**config.mk**
```make
export PLATFORM = ihp-sg13g2
export DESIGN_NAME = booth_mult
export DESIGN_NICKNAME = d
export VERILOG_FILES = /design/src/rtl/booth_mult.sv
export SDC_FILE = /design/constraint.sdc
export NUM_CORES = 1
export LEC_CHECK = 0
export BUFFER_PORTS_ARGS = -buffer_cell sg13g2_buf_2
export CAP_MARGIN = 20
export CORE_MARGIN = 20
export CORE_UTILIZATION = 50
export CTS_CLUSTER_DIAMETER = 30
export CTS_CLUSTER_SIZE = 6
export DETAILED_ROUTE_END_ITERATION = 12
export HOLD_SLACK_MARGIN = 0.03
export PLACE_DENSITY_LB_ADDON = 0.25
export SETUP_SLACK_MARGIN = 0.02
export SYNTH_ARGS = -nofsm -noshare
export SYNTH_HDL_FRONTEND = slang
export SYNTH_SLANG_ARGS = --single-unit
```
**constraint.sdc**
```tcl
create_clock -name clk -period 3.85 [get_ports clk]
set_input_delay 0.1925 -clock clk [delete_from_list [all_inputs] [get_ports clk]]
set_output_delay 0.1925 -clock clk [all_outputs]
set_load 0.005 [all_outputs]
```
**src/rtl/booth_mult.sv**
```systemverilog
// Sequential radix-2 Booth signed multiplier, N x N -> 2N, one Booth step per clock.
// Define BOOTH_OVF_EN to add the ovf output (product not representable in N signed bits).
module booth_mult #(
    parameter int N = 32
) (
    input  logic             clk,
    input  logic             rst,
    input  logic             start,
    input  logic [N-1:0]     multiplicand,
    input  logic [N-1:0]     multiplier,
    output logic             busy,
    output logic             done,
    output logic [2*N-1:0]   product
`ifdef BOOTH_OVF_EN
    ,
    output logic             ovf
`endif
);
    localparam int CW = $clog2(N + 1);

    typedef enum logic {IDLE, RUN} state_t;

    state_t          state_q;
    logic [N:0]      mx_q;
    logic [N:0]      a_q;
    logic [N-1:0]    q_q;
    logic            q1_q;
    logic [CW-1:0]   cnt_q;
    logic            busy_q;
    logic            done_q;
    logic [2*N-1:0]  product_q;

    logic [N:0]      a_sum;
    logic [N:0]      a_d;
    logic [N-1:0]    q_d;
    logic            q1_d;
    logic [2*N-1:0]  product_d;

    // A carries one guard bit so subtracting the most negative M stays exact.
    always_comb begin
        a_sum = a_q;
        case ({q_q[0], q1_q})
            2'b01:   a_sum = a_q + mx_q;
            2'b10:   a_sum = a_q - mx_q;
            default: a_sum = a_q;
        endcase
        a_d       = {a_sum[N], a_sum[N:1]};
        q_d       = {a_sum[0], q_q[N-1:1]};
        q1_d      = q_q[0];
        product_d = {a_d[N-1:0], q_d};
    end

`ifdef BOOTH_OVF_EN
    logic ovf_q;
    logic ovf_d;
    assign ovf_d = (|product_d[2*N-1:N-1]) & ~(&product_d[2*N-1:N-1]);
    assign ovf   = ovf_q;
`endif

    always_ff @(posedge clk) begin
        if (rst) begin
            state_q   <= IDLE;
            mx_q      <= '0;
            a_q       <= '0;
            q_q       <= '0;
            q1_q      <= 1'b0;
            cnt_q     <= '0;
            busy_q    <= 1'b0;
            done_q    <= 1'b0;
            product_q <= '0;
`ifdef BOOTH_OVF_EN
            ovf_q     <= 1'b0;
`endif
        end else begin
            done_q <= 1'b0;
            case (state_q)
                IDLE: begin
                    if (start) begin
                        mx_q    <= {multiplicand[N-1], multiplicand};
                        a_q     <= '0;
                        q_q     <= multiplier;
                        q1_q    <= 1'b0;
                        cnt_q   <= CW'(N);
                        busy_q  <= 1'b1;
                        state_q <= RUN;
                    end
                end
                RUN: begin
                    a_q   <= a_d;
                    q_q   <= q_d;
                    q1_q  <= q1_d;
                    cnt_q <= cnt_q - 1'b1;
                    if (cnt_q == CW'(1)) begin
                        product_q <= product_d;
                        done_q    <= 1'b1;
                        busy_q    <= 1'b0;
                        state_q   <= IDLE;
`ifdef BOOTH_OVF_EN
                        ovf_q     <= ovf_d;
`endif
                    end
                end
                default: state_q <= IDLE;
            endcase
        end
    end

    assign busy    = busy_q;
    assign done    = done_q;
    assign product = product_q;
endmodule

```
* Yosys cells after proc, flatten, opt, wreduce, memory -nomap -nowiden *
Cells that the tools add are included.

storage, ports and cells
  register bits after elaboration = 171
  input bits = 67
  output and inout port bits = 66
  word-level logic and storage cells = 38

operators by class
  $add $sub $neg = 3
  equality and inequality tests = 5
  mux-type cells = 16
  bitwise logic cells = 1
  reductions and logical operators = 4

operators by type and width
  operator                                                               number
  33-bit case mux with 2 select lines                                    2
  32-bit case mux with 2 select lines                                    1
  33-bit adder                                                           1
  33-bit 2-to-1 mux                                                      1
  33-bit subtractor                                                      1
  32-bit 2-to-1 mux                                                      1
  6-bit case mux with 2 select lines                                     1
  6-bit by 1-bit equality test with 1-bit output, second input constant  1
  1-bit 2-to-1 mux                                                       6
  6-bit 2-to-1 mux                                                       1
  1-bit case mux with 2 select lines                                     3
  2-bit AND reduction                                                    3
  6-bit by 1-bit subtractor with 6-bit output, second input constant     1
  2-bit by 1-bit equality test with 1-bit output, second input constant  1
  2-bit equality test, second input constant                             1
  2-bit by 1-bit != test with 1-bit output, second input constant        1
  2-bit != test, second input constant                                   1
  2-bit OR reduction                                                     1
  1-bit inverter                                                         1

* Longest topological paths before layout *
Gate-level depths: netlist (run 1).

  depth after elaboration = 3
  gate-level depth with buffers = 30
  mapped depth without buffers = 23

* Least setup slack after synthesis (run 1) *
No wires, ideal clock.

  kind = reg-to-reg
  start point = register mx_q[0]
  end point = register a_q[29]
  library setup time = 128 ps
  data arrival time = 3297 ps
  data required time = 3722 ps
  slack = 425 ps
  cell stages (with the launch flop) = 31
  buffers on the path = 7
  period minus slack after synthesis = 3425 ps
  path through = dfrbpq_1 buf_16 nor4_2 and4_1 buf_2 nand3b_1 buf_4 or3_1 buf_2 or3_1 buf_4 and2_1 buf_4 xnor2_1 xnor2_1 nand2_2 a221oi_1 nand2b_1 a22oi_1 a22oi_1 a21o_2 nand4_1 nand4_1 buf_2 a21o_1 o21ai_1 a21oi_1 xnor2_1 nor2_2 xnor2_1 o21ai_1

between the ends
  word-level cells in the longest chain between the ends = 3
  elaborated cells between the ends (all ways) = 4
  classes of those cells = add/sub: 2; mux: 2

RTL lines
  item                                                      line    source
  start, declared                                           24      logic [N:0] mx_q;
  start signal, assigned                                    79      mx_q <= {multiplicand[N-1], multiplicand};
  33-bit subtractor / 33-bit adder (equally long branches)  44, 43
  33-bit case mux with 2 select lines *                     42      case ({q_q[0], q1_q})
  33-bit case mux with 2 select lines *                     76      case (state_q)
  end signal, assigned                                      64      a_q <= '0;
  end signal, assigned                                      80      a_q <= '0;
  end signal, assigned                                      89      a_q <= a_d;
  end, declared                                             25      logic [N:0] a_q;

Every way passes the cells marked *; elsewhere a longest branch is shown, timed or not.
A chain may end at the register's enable or synchronous reset.

* Worst setup path in the final report (run 1) *
  start point = register mx_q[1]
  end point = register product_q[60] (netlist: product[60])

between the ends
  word-level cells in the longest chain between the ends = 2
  elaborated cells between the ends (all ways) = 3
  classes of those cells = add/sub: 2; mux: 1

RTL lines
  item                                                      line    source
  33-bit subtractor / 33-bit adder (equally long branches)  44, 43
  33-bit case mux with 2 select lines *                     42
  end signal, assigned                                      94      product_q <= product_d;
  end, declared                                             31      logic [2*N-1:0] product_q;

Marked as above.

==> results of run 1 <==
-- final timing paths --
kind,endpoint,slack (ps)
min reg2reg,product[25]$_SDFFE_PP0P_,290
max,product[60]$_SDFFE_PP0P_,330
min,mx_q[2]$_SDFFE_PP0P_,40
max reg2reg,product[60]$_SDFFE_PP0P_,330
-- report_power, final --
group          switching [mW]  total (mW)  internal (mW)
logic                   0.391       0.662          0.270
registers              0.0421        2.51           2.47
clock network           0.608        1.85           1.24
total                    1.04        5.02           3.98
-- routing by layer --
layer / routed length (microns) / global-route usage [%] / vias to the layer above
Metal5: 44 / 0 / -
Metal4: 1950 / 0.0569 / 6
Metal3: 19400 / 15.1 / 327
Metal2: 23900 / 24.3 / 5099
Metal1: - / - / 6059
-- registers in the layout (all words and copies together) (netlist names) --
name / cells
mx_q: 32
product: 64
q_q: 32
cnt_q: 6
busy: 1
q1_q: 1
a_q: 32
done: 1
state_q: 1
-- cells by family (layout without fill, tap and decap cells) --
family          count (synthesis)  count (layout)  synth area share [%]
other cells                     1             170                0.0337
compound gates                392             392                  17.7
simple gates                  699             699                  26.7
mux                            19              19                  1.60
buf+inv                       204             440                  8.24
xor+xnor                      105             105                  7.08
flops                         170             170                  38.7
-- cell usage in the layout (no fill, tap or decap), types with 58 or more instances in the layout --
cell      netlist  routed
nand2_1       239     239
a21oi_1       231     228
nor2_1        203     202
tiehi           1     170
dfrbpq_1      170     169
buf_1         114     156
buf_2          10     138
o21ai_1        91      91
xnor2_1        87      87
nand2b_1       59      58
inv_1          48      58
-- layout make-up --
type | instances | area (sq um)
Fill cell | 2343 | 16400
Multi-Input combinational cell | 1215 | 11500
Sequential cell | 170 | 8330
Timing Repair Buffer | 328 | 2940
Clock buffer | 49 | 1500
Tie cell | 170 | 1230
Inverter | 53 | 298
Clock inverter | 10 | 54.4
-- per-stage QoR --
step           worst slack [ps]  area (sq um)  power [mW]  setup TNS (ps)
3_3_place_gp                229         23500        3.13               0
6_report                    332         25800        5.02               0
2_1_floorplan               425         22800        3.01               0
5_1_grt                   -11.2         25800        5.20           -11.2
3_5_place_dp                120         23500        3.14               0
4_1_cts                    89.3         25600        5.02               0
-- timing repair --
item | CTS | global route
setup buffers | 0 | 25
hold buffers | 32 | 0
hold endpoints to repair | 33 | 0
resized for setup | 0 | 15
endpoints found under the setup margin | 0 | 12
-- worst register-to-register path, delay by kind of cell (launching register included) --
kind	cells	stage delay, ps
XOR/XNOR	3	360
buffers and inverters	2	290
AO/OA/AOI/OAI	15	1780
flip-flops	1	250
AND/OR/NAND/NOR	5	720
==> impl_metrics.ini, run 1 <==
[floorplan]
io_pins = 133
core-area_sq_um = 42200
n_tap_cell = 0
dieArea_sq_um = 61300
num_rows = 54
die_h_microns = 248
initial_core_util_pct = 51.0
die_width_microns = 248

[hold_path]
holdPathStages = 3
min_from = multiplicand[2]
hp-class = input port to flop

[cells_and_area]
antenna_cells = 0
drive_gt1_share_pct = 11.4
finalNonFillerCells = 1995
utilization_pct = 61.2
nNetsFinal = 2054
areaGrowthSynthToFinish_pct = 20.0

[placement]
hpwl_microns = 35200
gp_congestion = 0.515
placed_cells = 1879
io_buffers = 132

[sta]
drv_fanout = 1
fin_crit_ps = 3520
drv_slew = 0
fin_crit_sh_pct = 91.4
worstMarginPinSlew_ps = 491
hold_violations = 0
skew_ps = 8.19
whs_ps = 42.9
timing.fmax_mhz = 284
maxSlewHeadroom_pct = 80.4
finalSetupViolCount = 0

[setup_path]
path_depth = 25
crit_arrival_ps = 3760
critPathBufInv = 2
max_stage_delay_ps = 250
crit_slowest_cell = dfrbpq_1
crit_top_cell = o21ai_1
end_kind = flop
cpLargestDelayFamily = compound AO/OA/AOI/OAI gates
r2r_start = mx_q[1]$_SDFFE_PP0P_
rr_worst_depth = 25
required_ps = 4090
critPathMaxFanout = 8
startpoint_type = flop
cp-startpoint = mx_q[1]$_SDFFE_PP0P_
crit_type = flop to flop

[clocking]
cts.path.max_buffers = 3
h-tree-depth = 5
clock-sinks = 170
cts_tree = built
path_clk_slew_ps = 30
root_buffer = buf_8
numCtsBuffers = 49
clk_latency_ps = 370

[detailed_routing]
drt-total-wl_microns = 45300
ant_nets = 0
avgViaCountPerCell = 5.76
wl_per_cell_microns = 22.7
firstDrtPassIters = 4
drt_iter0_drc = 625
drc_errors = 0
vias = 11500

[outcome]
outcome = complete, but fails checks
violations = fanout limit

[grt]
grt.total_usage_pct = 9.60
antenna_found_initial = 0
grt_pass1_vias = 11500
gr-total-overflow = 0
grt_max_degree = 17
grt_pass1_wl_microns = 72000

[logic_synthesis]
synth_common_cells = nand2_1, a21oi_1, nor2_1, dfrbpq_1, buf_1
netlist_area_sq_um = 21500
yosysSeqAreaShare_pct = 38.7
synth_warnings = 1
avgSynthCellArea_sq_um = 13.5
yosysMostFrequentCell = nand2_1
ys.flop_type = dfrbpq_1
synth_seq_cells = 170
synthCells = 1590
synth.area.top_cells = dfrbpq_1, a21oi_1, nand2_1
ys_types = 40
yosysTopAreaCellShare_pct = 38.7
synth_top_area_cell = dfrbpq_1

[power_and_ir_drop]
ir_worst_vdd_v = 0.00673
power_leakage_nw = 1140
power_density_nw_per_um2 = 194

[job]
maxCapViolations = 0
Power figures use the tool's default switching activity.
==> run 2: changes to the inputs <==
--- a/config.mk
+++ b/config.mk
@@ -12,6 +12,7 @@
 export CTS_CLUSTER_DIAMETER = 30
 export CTS_CLUSTER_SIZE = 6
 export DETAILED_ROUTE_END_ITERATION = 12
+export GPL_TIMING_DRIVEN = 0
 export HOLD_SLACK_MARGIN = 0.03
 export PLACE_DENSITY_LB_ADDON = 0.25
 export SETUP_SLACK_MARGIN = 0.02
==> run 2 against run 1 <==
Against the previous run:
- the flow still finishes with violations (fanout limit)
- clock power about the same
- largest power group unchanged
- die area unchanged
- total power increased by 3.0%
- highest routed layer unchanged
- non-clock buffer count increased by 171
- global-route usage increased by 2.0 points
- core utilization increased by 4.6 points
- final area increased by 7.5%
==> impl_metrics.ini, run 2 (synthesized netlist as in run 1, its figures left out) <==
[cells_and_area]
largest_register_ffs = 64
mostFrequentLayoutCells = buf_1, nand2_1, a21oi_1
areaGrowthSynthToFinish_pct = 29.0
regArea_sq_um = 8330
nNetsFinal = 2225
antenna_cells = 0
drive_gt1_share_pct = 13.7
fin_area_sq_um = 27800
n_fill_cell = 2188
layout_commonest_cell = buf_1
utilization_pct = 65.8
finalNonFillerCells = 2166
multi_input_area_sq_um = 11500

[clocking]
path_clk_slew_ps = 30
clock-sinks = 170
cts_tree = built
h-tree-depth = 5
clk_latency_ps = 370
numCtsBuffers = 49
root_buffer = buf_8
cts.path.max_buffers = 3

[detailed_routing]
ant_nets = 0
wl_metal2_microns = 28300
drt-total-wl_microns = 56000
top_layer_used = Metal5
firstDrtPassIters = 5
wl_per_cell_microns = 25.9
wl_metal4_microns = 3630
drc_errors = 0
avgViaCountPerCell = 5.91
drt_iter0_drc = 900
route.metal3.wl_microns = 24100
vias = 12800

[grt]
grt_pass1_vias = 12300
antenna_found_initial = 0
grt.total_usage_pct = 11.6
gr-total-overflow = 0
grt_max_degree = 17
grt_pass1_wl_microns = 83800

[floorplan]
die_width_microns = 248
die_h_microns = 248
io_pins = 133
num_rows = 54
core-area_sq_um = 42200
initial_core_util_pct = 51.0
dieArea_sq_um = 61300
n_tap_cell = 0

[placement]
io_buffers = 130
hpwl_microns = 42800
placed_cell_area_sq_um = 24700
place_worst_setup_slack_ps = -890
gp_congestion = 0.509
placed_cells = 1989

[hold_path]
whs_endpoint = q_q[20]$_SDFFE_PP0P_
min_from = multiplier[20]
hp-class = input port to flop
holdPathStages = 5

[sta]
maxSlewHeadroom_pct = 79.6
rsz0062_at_grt = true
fin_crit_ps = 3830
fin_crit_sh_pct = 99.6
drv_fanout = 1
drv_slew = 0
skew_ps = 8.40
hold_violations = 0
fin_ws_ps = 17.2
worstMarginPinSlew_ps = 512
timing.fmax_mhz = 261
finalSetupViolCount = 0

[setup_path]
crit_arrival_ps = 4080
crit_type = flop to flop
rr_worst_depth = 29
crit_slowest_cell = o21ai_1
required_ps = 4100
crit_top_cell = o21ai_1
r2r_slack_ps = 20
max_stage_delay_ps = 220
end_kind = flop
r2r_start = q_q[0]$_SDFFE_PP0P_
r2r-end = product[60]$_SDFFE_PP0P_
startpoint_type = flop
critPathMaxFanout = 8

[outcome]
violations = fanout limit
outcome = complete, but fails checks

[power_and_ir_drop]
power_leakage_nw = 1070
power_density_nw_per_um2 = 186
ir_worst_vdd_v = 0.00784

[job]
maxCapViolations = 0
## run 2: worst max-delay path by stage
stage	from	slack, ps	cells after the start	end
2_1_floorplan	mx_q[0]$_SDFFE_PP0P_	420	30	a_q[29]$_SDFFE_PP0P_
3_3_place_gp	mx_q[0]$_SDFFE_PP0P_	-60	30	a_q[29]$_SDFFE_PP0P_
3_5_place_dp	q_q[0]$_SDFFE_PP0P_	-890	29	product[60]$_SDFFE_PP0P_
4_1_cts	mx_q[0]$_SDFFE_PP0P_	30	30	product[60]$_SDFFE_PP0P_
5_1_grt	q_q[0]$_SDFFE_PP0P_	-230	30	product[58]$_SDFFE_PP0P_
6_report	q_q[0]$_SDFFE_PP0P_	20	29	product[60]$_SDFFE_PP0P_
## run 2: worst max-delay path: cells and delay by family, from the launching register on
kind / cells / cell delay, ps
AOI/OAI and AO/OA: 14 / 1880
xor gates and xnor gates: 4 / 600
buffers and inverters: 6 / 590
DFF: 1 / 190
and+or+nand+nor: 5 / 470
## run 2: power breakdown
| group | total (mW) | internal, mW | switching (mW) |
|---|---|---|---|
| Sequential | 2.49 | 2.47 | 0.0268 |
| Clock | 1.86 | 1.24 | 0.617 |
| Combinational | 0.819 | 0.349 | 0.470 |
## run 2: layout make-up
type	instances	share of cell area (%)
Timing Repair Buffer	350	11.9
Clock buffer	49	5.42
Buffer	149	5.38
Sequential cell	170	30.0
Tie cell	170	4.44
Multi-Input combinational cell	1215	41.6
Inverter	53	1.07
Clock inverter	10	0.196
## run 2: routing by layer
layer | vias up | global-route usage [%]
Metal4 | 13 | 0.811
Metal1 | 6407 | -
Metal2 | 5836 | 29.2
Metal5 | - | 0
Metal3 | 555 | 17.8
## run 2: what timing repair did
action	in CTS	in global routing
setup buffers	55	45
hold buffers	32	0
endpoints found under the setup margin	46	20
gates resized for setup	27	50
endpoints found under the hold margin	32	0
pin swaps	21	55
## run 2: per-stage QoR
step	setup TNS, ps	hold slack, ps	total power [mW]
final	0	65.6	5.17
after global routing	-1550	43.9	5.33
after CTS	0	31.9	5.11
after detailed placement	-16540	290	3.21
after global placement	-123	286	3.16
after floorplan	0	283	3.01
==> run 3: changes to the inputs <==
--- a/config.mk
+++ b/config.mk
@@ -14,6 +14,7 @@
 export DETAILED_ROUTE_END_ITERATION = 12
 export GPL_TIMING_DRIVEN = 0
 export HOLD_SLACK_MARGIN = 0.03
+export MAX_ROUTING_LAYER = Metal4
 export PLACE_DENSITY_LB_ADDON = 0.25
 export SETUP_SLACK_MARGIN = 0.02
 export SYNTH_ARGS = -nofsm -noshare
==> run 3 against run 2 <==
Against the previous run:
- the flow finishes with violations (fanout limit, setup timing)
- register-to-register slack worse by 30 ps
- die area unchanged
- wire length fell by 0.15%
- sequential share of layout area barely moved
- first-iteration DRC count shrank 5.0%
- sequential power is essentially flat
==> impl_metrics.ini, run 3 (synthesized netlist as in run 1, its figures left out) <==
[outcome]
outcome = complete, but fails checks
violations = fanout limit, setup timing

[detailed_routing]
wl_metal2_microns = 28000
vias = 12800
wl_per_cell_microns = 25.8
route.metal3.wl_microns = 24100
avgViaCountPerCell = 5.93
drc_errors = 0
firstDrtPassIters = 5
drt_iter0_drc = 855
top_layer_used = Metal4
wl_metal4_microns = 3810
drt-total-wl_microns = 55900
ant_nets = 0

[grt]
grt_max_degree = 17
grt_pass1_wl_microns = 83900
gr-total-overflow = 0
grt_pass1_vias = 12400
grt.total_usage_pct = 16.1
antenna_found_initial = 0

[clocking]
cts_tree = built
cts.path.max_buffers = 3
path_clk_slew_ps = 30
h-tree-depth = 5
root_buffer = buf_8
clk_latency_ps = 370
numCtsBuffers = 49
clock-sinks = 170

[setup_path]
crit_top_cell = o21ai_1
cp-startpoint = q_q[0]$_SDFFE_PP0P_
r2r_start = q_q[0]$_SDFFE_PP0P_
crit_arrival_ps = 4110
cpLargestDelayFamily = compound AO/OA/AOI/OAI gates
crit_slowest_cell = o21ai_1
required_ps = 4100
r2r-end = product[60]$_SDFFE_PP0P_
rr_worst_depth = 29
crit_path_end = product[60]$_SDFFE_PP0P_
startpoint_type = flop
max_stage_delay_ps = 210
critPathBufInv = 6
end_kind = flop
crit_type = flop to flop
critPathMaxFanout = 8
path_depth = 29
r2r_slack_ps = -10

[sta]
fin_crit_ps = 3860
fin_setup_tns_ps = -17.4
maxSlewHeadroom_pct = 79.9
worstMarginPinSlew_ps = 504
skew_ps = 7.39
drv_fanout = 1
whs_ps = 63.6
fin_ws_ps = -10.8
hold_violations = 0
finalSetupViolCount = 3
timing.fmax_mhz = 259
rsz0062_at_grt = true
drv_slew = 0
fin_crit_sh_pct = 100

[placement]
placed_cells = 1989
hpwl_microns = 42800
place_worst_setup_slack_ps = -890
placed_cell_area_sq_um = 24700
gp_congestion = 0.630
io_buffers = 130

[floorplan]
dieArea_sq_um = 61300
initial_core_util_pct = 51.0
core-area_sq_um = 42200
die_h_microns = 248
io_pins = 133
n_tap_cell = 0
num_rows = 54
die_width_microns = 248

[cells_and_area]
largest_register_ffs = 64
layout_commonest_cell = buf_1
mostFrequentLayoutCells = buf_1, nand2_1, a21oi_1
fin_area_sq_um = 27800
drive_gt1_share_pct = 13.6
finalNonFillerCells = 2166
areaGrowthSynthToFinish_pct = 29.0
multi_input_area_sq_um = 11500
n_fill_cell = 2189
nNetsFinal = 2225
regArea_sq_um = 8330
antenna_cells = 0
utilization_pct = 65.8

[power_and_ir_drop]
ir_worst_vdd_v = 0.00787
power_mw = 5.17
power_density_nw_per_um2 = 186
power_leakage_nw = 1070

[job]
maxCapViolations = 0

[hold_path]
hp-class = input port to flop
## run 3: layout make-up
cell class                 instances  area share [%]
tie                              170            4.44
clock inverter                    10           0.196
buffer                           149            5.38
timing repair buffer             350            11.9
inverter                          53            1.07
sequential                       170            30.0
clock buffer                      49            5.42
multi-input combinational       1215            41.6
## run 3: per-layer routing
metal   global-route usage (%)  up-vias
Metal5                       -        -
Metal4                   0.811        0
Metal3                    17.8      574
Metal2                    29.2     5848
Metal1                       -     6414
## run 3: worst min-delay path by stage
stage                                        start                       end  slack, ps  depth (start not counted)
after floorplan              cnt_q[3]$_SDFFE_PP0P_     cnt_q[3]$_SDFFE_PP0P_        280                          2
after global placement    product[27]$_SDFFE_PP0P_  product[27]$_SDFFE_PP0P_        290                          2
after detailed placement  product[37]$_SDFFE_PP0P_  product[37]$_SDFFE_PP0P_        290                          2
after CTS                           multiplier[20]      q_q[20]$_SDFFE_PP0P_         30                          5
after global routing                multiplier[27]      q_q[27]$_SDFFE_PP0P_         40                          5
final                               multiplier[20]      q_q[20]$_SDFFE_PP0P_         60                          5
## run 3: timing repair
item	4_1_cts	5_1_grt
endpoints found under the hold margin	32	0
endpoints found under the setup margin	46	21
gates resized for setup	27	49
gates cloned	0	0
setup buffers	55	45
hold buffers	32	0
pin swaps	21	56
## run 3: worst reg2reg max path: cells and delay by family (launching register included)
family          cells  stage delay [ps]
simple gates        5              470
xor+xnor            4              610
buf+inv             6              590
flops               1              190
compound gates     14             1910
## run 3: power breakdown
group          switching (mW)  total [mW]  internal, mW
Clock                   0.618        1.86          1.24
Sequential             0.0265        2.49          2.47
Combinational           0.469       0.817         0.348
Total                    1.11        5.17          4.05
